[config.mk]
export PLATFORM = ihp-sg13g2
export DESIGN_NAME = euclid_arbiter
export DESIGN_NICKNAME = d
export VERILOG_FILES = /design/src/rtl/euclid_arbiter.sv
export SDC_FILE = /design/constraint.sdc
export NUM_CORES = 1
export LEC_CHECK = 0
export ABC_AREA = 0
export BUFFER_PORTS_ARGS = -buffer_cell sg13g2_buf_1
export CAP_MARGIN = 30
export CORE_UTILIZATION = 45
export DETAILED_ROUTE_END_ITERATION = 10
export PLACE_DENSITY = 0.76
export SYNTH_ARGS = -nofsm -noshare
export SYNTH_HDL_FRONTEND = slang
export SYNTH_SLANG_ARGS = --single-unit
export TNS_END_PERCENT = 50
[constraint.sdc]
create_clock -name clk -period 3.85 [get_ports clk]
set_input_delay 0.385 -clock clk [delete_from_list [all_inputs] [get_ports clk]]
set_output_delay 0.385 -clock clk [all_outputs]
set_load 0.1 [all_outputs]
[src/rtl/euclid_arbiter.sv]
// Round-robin arbiter that time-shares one external euclid_dist datapath.
// One job in flight: accept -> hold operands LATENCY cycles -> capture -> respond.
module euclid_arbiter #(
    parameter int NUM_REQ = 4,
    parameter int LATENCY = 16,
    localparam int IW = $clog2(NUM_REQ),
    localparam int CW = $clog2(LATENCY + 1)
) (
    input  logic                   clk,
    input  logic                   rst,
    input  logic [NUM_REQ-1:0]     req_valid,
    input  logic [NUM_REQ*128-1:0] req_data,
    output logic [NUM_REQ-1:0]     req_ready,
    output logic [NUM_REQ-1:0]     resp_valid,
    input  logic [NUM_REQ-1:0]     resp_ready,
    output logic [31:0]            resp_data,
    output logic [31:0]            dp_x1,
    output logic [31:0]            dp_x2,
    output logic [31:0]            dp_y1,
    output logic [31:0]            dp_y2,
    input  logic [31:0]            dp_res,
    output logic                   busy,
    output logic [IW-1:0]          owner
);

    typedef enum logic [1:0] {
        IDLE = 2'd0,
        RUN  = 2'd1,
        RESP = 2'd2
    } state_t;

    state_t          state_q, state_d;
    logic [IW-1:0]   rr_ptr_q, rr_ptr_d;
    logic [IW-1:0]   owner_q, owner_d;
    logic [CW-1:0]   cnt_q, cnt_d;
    logic [127:0]    ops_q, ops_d;
    logic [31:0]     resp_data_q, resp_data_d;

    logic            gnt_found;
    logic [IW-1:0]   gnt_idx;
    logic            accept;

    // Scan from the highest offset down so the lowest offset from rr_ptr wins.
    always_comb begin
        gnt_found = 1'b0;
        gnt_idx   = '0;
        for (int k = NUM_REQ - 1; k >= 0; k--) begin
            logic [IW:0] s;
            s = {1'b0, rr_ptr_q} + (IW+1)'(k);
            if (s >= (IW+1)'(NUM_REQ)) begin
                s = s - (IW+1)'(NUM_REQ);
            end
            if (req_valid[s[IW-1:0]]) begin
                gnt_found = 1'b1;
                gnt_idx   = s[IW-1:0];
            end
        end
    end

    assign accept = (state_q == IDLE) && gnt_found;

    always_comb begin
        req_ready = '0;
        if (accept) begin
            req_ready[gnt_idx] = 1'b1;
        end
    end

    always_comb begin
        resp_valid = '0;
        if (state_q == RESP) begin
            resp_valid[owner_q] = 1'b1;
        end
    end

    always_comb begin
        state_d     = state_q;
        rr_ptr_d    = rr_ptr_q;
        owner_d     = owner_q;
        cnt_d       = cnt_q;
        ops_d       = ops_q;
        resp_data_d = resp_data_q;
        unique case (state_q)
            IDLE: begin
                if (accept) begin
                    ops_d   = req_data[128*int'(gnt_idx) +: 128];
                    owner_d = gnt_idx;
                    cnt_d   = '0;
                    state_d = RUN;
                    if (gnt_idx == IW'(NUM_REQ - 1)) begin
                        rr_ptr_d = '0;
                    end else begin
                        rr_ptr_d = gnt_idx + 1'b1;
                    end
                end
            end
            RUN: begin
                cnt_d = cnt_q + 1'b1;
                if (cnt_q == CW'(LATENCY - 1)) begin
                    resp_data_d = dp_res;
                    state_d     = RESP;
                end
            end
            RESP: begin
                // Only the owner's ready bit completes the handshake.
                if (resp_ready[owner_q]) begin
                    state_d = IDLE;
                end
            end
            default: begin
                state_d = IDLE;
            end
        endcase
    end

    always_ff @(posedge clk or posedge rst) begin
        if (rst) begin
            state_q     <= IDLE;
            rr_ptr_q    <= '0;
            owner_q     <= '0;
            cnt_q       <= '0;
            ops_q       <= '0;
            resp_data_q <= '0;
        end else begin
            state_q     <= state_d;
            rr_ptr_q    <= rr_ptr_d;
            owner_q     <= owner_d;
            cnt_q       <= cnt_d;
            ops_q       <= ops_d;
            resp_data_q <= resp_data_d;
        end
    end

    assign dp_x1     = ops_q[31:0];
    assign dp_x2     = ops_q[63:32];
    assign dp_y1     = ops_q[95:64];
    assign dp_y2     = ops_q[127:96];
    assign resp_data = resp_data_q;
    assign busy      = (state_q != IDLE);
    assign owner     = owner_q;

endmodule

==> results of run 1 <==
==> worst register-to-register path: cells and delay by family (launching register included) <==
kind	cells	stage delay [ns]
AO/OA/AOI/OAI	4	0.67
flip-flops	1	0.27
buffers and inverters	6	1.17
==> cells by family (layout without fill, tap and decap cells) <==
kind of cell,count (synthesis),after routing,synth area share
AO/OA/AOI/OAI,556,556,0.2597
AND/OR/NAND/NOR,436,436,0.1511
flip-flops,171,171,0.3442
multiplexers,161,161,0.1209
buffers and inverters,144,1002,0.1235
XOR/XNOR,1,1,0.0005964
==> power groups by stage <==
stage          Clock, mW  Sequential, mW  Combinational [mW]
2_1_floorplan          0            6.38                3.19
3_3_place_gp           0            3.82                6.36
3_5_place_dp           0            3.84                6.48
4_1_cts             1.90            3.82                6.50
5_1_grt             1.99            3.88                6.89
6_report            1.89            3.83                6.53
==> layer usage <==
layer,vias up,share of wire
Metal1,6921,-
Metal4,0,0.044
Metal2,6800,0.49
Metal5,-,0
Metal3,508,0.47
==> layout make-up <==
type	instances	area, sq um	share of cell area
Inverter	8	48.99	0.001647
Clock buffer	49	1504	0.05057
Multi-Input combinational cell	1154	12950	0.4355
Sequential cell	171	8377	0.2816
Timing Repair Buffer	934	6800	0.2286
Clock inverter	11	59.88	0.002013
==> synthesized netlist by cell type, types with 2 or more instances <==
cell / n / share of area
sg13g2_nand2_1: 80 / 0.024
sg13g2_nor2_2: 88 / 0.039
sg13g2_inv_1: 7 / 0.0016
sg13g2_buf_2: 28 / 0.010
sg13g2_a21oi_1: 194 / 0.072
sg13g2_o21ai_1: 84 / 0.031
sg13g2_or3_1: 3 / 0.0016
sg13g2_buf_16: 31 / 0.058
sg13g2_nand2b_1: 61 / 0.023
sg13g2_and2_1: 2 / 0.00075
sg13g2_a221oi_1: 3 / 0.0018
sg13g2_buf_4: 32 / 0.019
sg13g2_dfrbpq_1: 171 / 0.34
sg13g2_nor2b_1: 5 / 0.0019
sg13g2_nor2_1: 178 / 0.053
sg13g2_nor3_1: 7 / 0.0026
sg13g2_mux2_1: 160 / 0.12
sg13g2_buf_1: 14 / 0.0042
sg13g2_buf_8: 31 / 0.030
sg13g2_a21oi_2: 144 / 0.086
sg13g2_or2_1: 6 / 0.0022
sg13g2_a21o_1: 131 / 0.068
sg13g2_nand3_1: 2 / 0.00075
==> path summary, 6_finish.rpt <==
check                      slack (ns)  cells after the start             to          start
max reg2reg                      1.63                     10      ops_q[36]    rr_ptr_q[1]
min reg2reg                      0.32                      1  resp_data[26]  resp_data[26]
max                              1.59                      5   req_ready[0]    rr_ptr_q[1]
max in group asynchronous        2.54                      5      ops_q[25]            rst
min in group asynchronous        0.41                      2      ops_q[58]            rst
min                              0.20                      2  resp_data[14]     dp_res[14]
==> registers in the layout (all words and copies together), names as in the netlist <==
register and flops:
ops_q 128, rr_ptr_q 2, state_q 2, owner 2, resp_data 32, cnt_q 5
==> metrics by stage <==
step / area [sq um] / total power [mW] / hold WS [ns] / setup slack (ns)
finish: 29740 / 12.24 / 0.1978 / 1.588
global route: 29740 / 12.76 / 0.1525 / 1.430
CTS: 29740 / 12.23 / 0.1601 / 1.585
detailed placement: 28180 / 10.31 / 0.3079 / 1.444
global placement: 28180 / 10.18 / 0.3011 / 1.458
floorplan: 24340 / 9.577 / 0.2848 / 0.3506
==> impl_metrics.toml, run 1 <==
[setup_path]
crit_arrival_ns = 1.88
path_class = "flop to output pin"
critical_path_s_slowest_cell = "sg13g2_a221oi_1"
crit_path_frequent_cell = "sg13g2_buf_1"
worst_path_dominant_cell_family = "compound AO/OA/AOI/OAI gates"
setup.worst_path.end_class = "output pin"
critPathBufInv = 2
crit_path_cell_trace = "buf_1 -> o21ai_1 -> a221oi_1 -> nor2_1 -> buf_1"
crit_path_max_fanout = 8
crit_path_launch_type = "flop"
worst-endpoint-required_ns = 3.46
critical-path-max-stage-delay_ns = 0.54

[placement]
port_buffers = 724
detailedPlacementHpwl_um = 65590
gp_congestion = 0.6484
placed_cells_incl_taps = 2267

[floorplan]
ioPinCount = 725
die_height_um = 267.6
placementRows = 61
design.die.area_sq_um = 71590
die_x_um = 267.6
start_util = 0.4552
core_area_sq_um = 53460
tapcell.inserted = 0

[synthesis]
synthesis.area_sq_um = 24340
synthFlopType = "sg13g2_dfrbpq_1"
postSynthAreaPerCell_sq_um = 16.57
yosys_register_bits = 171
synth_cells = 1469
synthDistinctLibCells = 30
yosys_warnings = 1
synth_seq_area_share = 0.3442
synth_fp_nets = 2023

[detailed_routing]
remaining_drc_errors = 0
vias = 14229
routed_wirelength_um = 77540
wl_metal2_um = 37660
drt_first_iter_violations = 803
wire_length_per_cell_after_detailed_routing_um = 33.32
via_count_normalized_by_instance_count = 6.115
ant_nets = 0
metal3RoutedLength_um = 36480
tritonroute_pass_1_iters = 7
route.metal4.wl_um = 3392

[power_and_ir_drop]
clkPwrFrac = 0.154
comb_pwr_share = 0.533
pwr_density_cell_nw_per_um2 = 411.4
worst_ir_drop_vdd_mv = 6.218
power_switching_mw = 5.781
power.sequential.fraction = 0.313
power.internal_mw = 6.455
power.leakage_nw = 1663
p_sw_frac = 0.4724

[grt]
number_of_global_route_vias_before_repair = 14619
globalRoute.totalOverflow = 0
overall_global_routing_resource_usage = 0.1373
grt_start_max_net_pins = 17
grt_util_metal2 = 0.3273
global_route.usage.metal3 = 0.2285
initial_antenna_violation_count = 0
grt_pass1_wl_um = 112700
most_crowded_layer_after_global_routing = "Metal2"
globalRoutemetal4Util = 0.003053

[cells_and_area]
num-nets-final = 2872
stdcell_count = 2327
area_grow_syn2layout_pct = 22.22
final_util = 0.5564
most_frequent_cells_in_the_layout = "sg13g2_buf_1 (922), sg13g2_a21oi_1 (194), sg13g2_nor2_1 (178)"
layout.cells.most_common = "sg13g2_buf_1"
fillCellCount = 3000
layout-drive-gt1-share = 0.1272
num_antenna_cells = 0

[outcome]
run_status = "finished with violations"
failed_checks = "fanout limit"

[clock_tree]
postcts_resize_cnt = 0
cts.root.buffer_cell = "sg13g2_buf_8"
tritoncts = "done"
clkSlewWorstSetupHoldPaths_ns = 0.03
skew_pair_late_insertion_delay_ns = 0.38
post-cts-setup-buffer-count = 0
cts_buffers = 49
cts.htree.levels = 5
cts_hold_buf = 0
cts-root-to-sink-buffers = 3
clock-sinks = 171

[sta]
post-route-period-util = 0.5875
timing.fmax_mhz = 442.1
final.setup.tns_ns = 0
slew_headroom = 0.7410
max_slew.worst_pin.slew_ns = 0.6493
number_of_max_fanout_violations_in_the_final_report = 1
timing.final.setup_violations = 0
timing.final.crit_period_ns = 2.262
final.setup_skew_ns = 0.007110
final_max_slew_viol_count = 0
grt_setup_unrepaired = "no"
number_of_hold_slack_violations_in_the_final_timing_report = 0

[job]
maxCapViolCount = 0

[min_path]
hold_class = "primary input to flop"
(Power assumes the default switching activity.)
==> run 2: changes to the inputs <==
Clock period 3.85 ns to 2.25 ns, I/O delays scaled along.
==> run 2 against run 1 <==
Net effect: the run still ends with fanout limit unresolved; first-iteration DRC count increased by 3.1%; die area unchanged; critical path depth rose by 2; clock-buffer cell count unchanged; clock power grew 73%; design area increased by 1.6%; critical endpoint unchanged.
==> impl_metrics.toml, run 2 (synthesis gave the netlist of run 1 again) <==
[grt]
grt_start_max_net_pins = 17
globalRoute.totalOverflow = 0
initial_antenna_violation_count = 0
number_of_global_route_vias_before_repair = 14636
overall_global_routing_resource_usage = 0.1397
grt_pass1_wl_um = 114000

[placement]
gp_congestion = 0.6468
port_buffers = 724
detailedPlacementHpwl_um = 67260

[clock_tree]
cts.htree.levels = 5
tritoncts = "done"
post-cts-setup-buffer-count = 0
cts.root.buffer_cell = "sg13g2_buf_8"
cts_buffers = 49
skew_pair_late_insertion_delay_ns = 0.37
clkSlewWorstSetupHoldPaths_ns = 0.03
clock-sinks = 171
postcts_resize_cnt = 0
cts_hold_buf = 0
cts-root-to-sink-buffers = 3

[floorplan]
tapcell.inserted = 0
start_util = 0.4552
die_height_um = 267.6
die_x_um = 267.6
design.die.area_sq_um = 71590
ioPinCount = 725
core_area_sq_um = 53460
placementRows = 61

[setup_path]
path_class = "flop to output pin"
worst-endpoint-required_ns = 2.03
r2r-start = "rr_ptr_q[1]"
worst_setup_path_endpoint = "req_ready[0]"
r2r_setup_slack_ns = 0.43
crit_arrival_ns = 1.75
crit_path_max_fanout = 8
worst-r2r-cell-count = 8
worst_setup_path_startpoint = "rr_ptr_q[1]"
critical_path.reg2reg.endpoint = "ops_q[25]"
setup.worst_path.end_class = "output pin"
crit_path_launch_type = "flop"

[detailed_routing]
wire_length_per_cell_after_detailed_routing_um = 33.46
ant_nets = 0
via_count_normalized_by_instance_count = 6.036
tritonroute_pass_1_iters = 5
remaining_drc_errors = 0
vias = 14227
routed_wirelength_um = 78870
drt_first_iter_violations = 828

[sta]
worst_hold_slack_ns = 0.04114
grt_setup_unrepaired = "no"
post-route-period-util = 0.8779
number_of_max_fanout_violations_in_the_final_report = 1
final.setup_skew_ns = 0.005920
timing.fmax_mhz = 506.3
timing.final.crit_period_ns = 1.975
max_slew.worst_pin.slew_ns = 0.6161
final.setup.tns_ns = 0
number_of_hold_slack_violations_in_the_final_timing_report = 0
slew_headroom = 0.7543
final_max_slew_viol_count = 0
timing.final.setup_violations = 0

[power_and_ir_drop]
worst_ir_drop_vdd_mv = 14.31
power.leakage_nw = 1652
power.sequential.fraction = 0.310
pwr_density_cell_nw_per_um2 = 700.3
power.internal_mw = 11.20
p_sw_frac = 0.4707
power_switching_mw = 9.962
clkPwrFrac = 0.154
comb_pwr_share = 0.536

[outcome]
run_status = "finished with violations"
failed_checks = "fanout limit"

[cells_and_area]
num_antenna_cells = 0
num-nets-final = 2902
layout-drive-gt1-share = 0.1400
largest_register = "ops_q"
most_frequent_cells_in_the_layout = "sg13g2_buf_1 (919), sg13g2_a21oi_1 (194), sg13g2_nor2_1 (178)"
area_grow_syn2layout_pct = 24.19
flip_flop_count_of_the_largest_register_after_layout = 128
layout.cells.most_common = "sg13g2_buf_1"

[job]
maxCapViolCount = 0

[min_path]
hold_class = "primary input to flop"
## run 2: cell types whose count changed in the layout (fill, tap and decap cells not counted), sizes merged
| cell | change |
|---|---|
| buf | +30 |
## run 2: through the flow
stage            util  worst slack [ns]  area (sq um)  std cells  power [mW]
3_3_place_gp   0.5361            0.3382         28660       2297       17.59
4_1_cts        0.5654            0.2721         30220       2357       21.13
2_1_floorplan       -            0.1168         24340       1469       16.36
3_5_place_dp   0.5361            0.2993         28660       2297       17.83
6_report       0.5654            0.2748         30220       2357       21.17
5_1_grt        0.5654            0.1251         30220       2357       22.06
## run 2: per-layer routing
metal   routed length, um  vias to the layer above  global-route usage
Metal1                  -                     6979                   -
Metal2              38600                     6728              0.3310
Metal3              36520                      516              0.2301
Metal4               3736                        4            0.008321
Metal5                 13                        -                   0
## run 2: power groups by stage
stage	clock network, mW	registers, mW	logic (mW)
after global routing	3.43	6.65	12.0
after detailed placement	0	6.57	11.3
after global placement	0	6.53	11.1
after CTS	3.28	6.54	11.3
after floorplan	0	10.9	5.47
final	3.27	6.56	11.3
## run 2: how the worst min path moves through the flow
stage,from,end,slack [ns],cells past startpoint
6_report,dp_res[11],resp_data[11],0.04,2
3_3_place_gp,cnt_q[1],cnt_q[1],0.30,2
2_1_floorplan,cnt_q[3],cnt_q[3],0.28,2
4_1_cts,dp_res[13],resp_data[13],0.008,2
3_5_place_dp,resp_data[3],resp_data[3],0.31,1
5_1_grt,dp_res[11],resp_data[11],0.003,2
## run 2: area by class of cell
| cell class | count | area, sq um |
|---|---|---|
| fillers | 2934 | 23240 |
| multi-input cells | 1154 | 12950 |
| flip-flops and latches | 171 | 8377 |
| clock buffers | 49 | 1504 |
| clock inverters | 11 | 59.88 |
| inverters | 8 | 50.80 |
| repair buffers | 964 | 7278 |
## run 2: worst max-delay path, cell delays in order (launching register included)
cell and delay (ns):
sg13g2_dfrbpq_1 0.27, sg13g2_buf_1 0.16, sg13g2_o21ai_1 0.07, sg13g2_a221oi_1 0.18, sg13g2_buf_1 0.25, sg13g2_buf_1 0.20, sg13g2_nor2_1 0.12, sg13g2_buf_8 0.13
==> run 3: changes to the inputs <==
Settings changed: BUFFER_PORTS_ARGS -buffer_cell sg13g2_buf_1 to not set, DONT_BUFFER_PORTS set to 1, HOLD_SLACK_MARGIN set to 0.15, PLACE_DENSITY 0.76 to not set.
==> run 3 against run 2 <==
Net effect: the run still ends with fanout limit unresolved; critical path depth grew 7; global-route usage increased by 0.15 points; register-to-register slack got worse by 0.37 ns; non-clock buffer count is 228 lower; sequential power up 72%; clock power is essentially flat; routed wire length increased by 15%; design area up 9.8%; die area unchanged; largest cell class unchanged; highest routed layer unchanged.
==> impl_metrics.toml, run 3 (synthesis gave the netlist of run 1 again) <==
[setup_path]
critical_path_s_slowest_cell = "sg13g2_dlygate4sd3_1"
critical-path-max-stage-delay_ns = 0.40
crit_path_launch_type = "flop"
crit_path_max_fanout = 8
worst-endpoint-required_ns = 2.52
path_class = "flop to flop"
setup.worst_path.end_class = "flop"
crit_path_cell_trace = "nand2b_1 -> a21oi_1 -> or3_2 -> buf_8 -> buf_16 -> buf_16 -> buf_16 -> buf_8 -> buf_8 -> buf_4 -> buf_4 -> mux2_1 -> dlygate4sd3_1 -> a21o_1"
crit_arrival_ns = 2.46

[clock_tree]
skew_pair_late_insertion_delay_ns = 0.38
cts_buffers = 49
clock-sinks = 171
cts.htree.levels = 5
clkSlewWorstSetupHoldPaths_ns = 0.03
tritoncts = "done"
cts-root-to-sink-buffers = 3
cts.root.buffer_cell = "sg13g2_buf_8"

[grt]
initial_antenna_violation_count = 0
grt_start_max_net_pins = 83
grt_pass1_wl_um = 113900
number_of_global_route_vias_before_repair = 13320
overall_global_routing_resource_usage = 0.1412
globalRoute.totalOverflow = 0

[floorplan]
design.die.area_sq_um = 71590
ioPinCount = 725
start_util = 0.4552
core_area_sq_um = 53460
tapcell.inserted = 0
die_height_um = 267.6
die_x_um = 267.6
placementRows = 61

[job]
maxCapViolCount = 0

[detailed_routing]
routed_wirelength_um = 90440
metal3RoutedLength_um = 39140
tritonroute_pass_1_iters = 7
route.metal4.wl_um = 7886
ant_nets = 0
remaining_drc_errors = 0
vias = 14940
wire_length_per_cell_after_detailed_routing_um = 42.48
drt_first_iter_violations = 1524
via_count_normalized_by_instance_count = 7.017
wl_metal2_um = 43360

[power_and_ir_drop]
pwr_density_cell_nw_per_um2 = 706.7
power.leakage_nw = 1640
worst_ir_drop_vdd_mv = 9.064
totalPowerFinal_mw = 23.45

[cells_and_area]
largest_register = "ops_q"
stdcell_count = 2129
final_util = 0.6208
layout-drive-gt1-share = 0.1569
num_antenna_cells = 0
area_grow_syn2layout_pct = 36.36
num-nets-final = 2674
flip_flop_count_of_the_largest_register_after_layout = 128
postLayoutCellArea_sq_um = 33190
most_frequent_cells_in_the_layout = "sg13g2_dlygate4sd3_1 (500), sg13g2_a21oi_1 (194), sg13g2_buf_1 (190)"
layout.cells.most_common = "sg13g2_dlygate4sd3_1"

[placement]
place_worst_setup_slack_ns = 0.2555
placed_cells_incl_taps = 1568
port_buffers = 0
detailedPlacementHpwl_um = 59970
gp_congestion = 0.6676
placement.cell_area_sq_um = 23430

[sta]
slew_headroom = 0.7883
number_of_max_fanout_violations_in_the_final_report = 1
final.setup_skew_ns = 0.01461
min_setup_slack_post_route_ns = 0.05999
number_of_hold_slack_violations_in_the_final_timing_report = 0
post-route-period-util = 0.9733
timing.final.setup_violations = 0
final_max_slew_viol_count = 0
worst_hold_slack_ns = 0.1925
timing.final.crit_period_ns = 2.190
timing.fmax_mhz = 456.6
max_slew.worst_pin.slew_ns = 0.5307
final.setup.tns_ns = 0

[outcome]
run_status = "finished with violations"
failed_checks = "fanout limit"

[min_path]
hold_class = "primary input to flop"
==> run 3: layer usage <==
metal,global-route usage,part of all wire,up-vias
Metal4,0.005088,0.087,8
Metal3,0.2325,0.43,1025
Metal2,0.3379,0.48,7366
Metal1,-,-,6541
Metal5,0,0.00056,-
==> run 3: power breakdown <==
group          internal [mW]  switching (mW)
combinational           4.95            3.86
clock                   2.13            1.17
sequential              5.94            5.40
total                   13.0            10.4
==> run 3: final cells by class <==
cell class | instances | area (sq um)
sequential | 171 | 8377
fill | 2438 | 20270
timing repair buffer | 736 | 10230
clock inverter | 11 | 59.88
inverter | 8 | 50.80
multi-input combinational | 1154 | 12960
clock buffer | 49 | 1504
==> run 3: critical path, delay by kind of cell, from the launching register on <==
family                 cells  cell delay (ns)
buffers and inverters      9             1.19
and+or+nand+nor            2             0.33
DFF                        1             0.26
AOI/OAI and AO/OA          2             0.16
muxes                      1             0.14
==> run 3: final timing paths <==
| kind | to | startpoint | cells after the start | slack (ns) |
|---|---|---|---|---|
| setup / recovery | ops_q[20] | rr_ptr_q[1] | 14 | 0.06 |
| hold / removal | cnt_q[0] | req_valid[2] | 4 | 0.19 |
| setup reg to reg | ops_q[20] | rr_ptr_q[1] | 14 | 0.06 |
| hold reg to reg | cnt_q[1] | cnt_q[1] | 2 | 0.32 |
| max in group asynchronous | ops_q[46] | rst | 4 | 1.46 |
| min in group asynchronous | ops_q[47] | rst | 2 | 0.21 |
==> run 3: repair_timing <==
action / 4_1_cts / 5_1_grt
endpoints found under the setup margin: 0 / 10
setup buffers: 0 / 1
endpoints found under the hold margin: 162 / 89
hold buffers: 326 / 174
resized for setup: 0 / 12
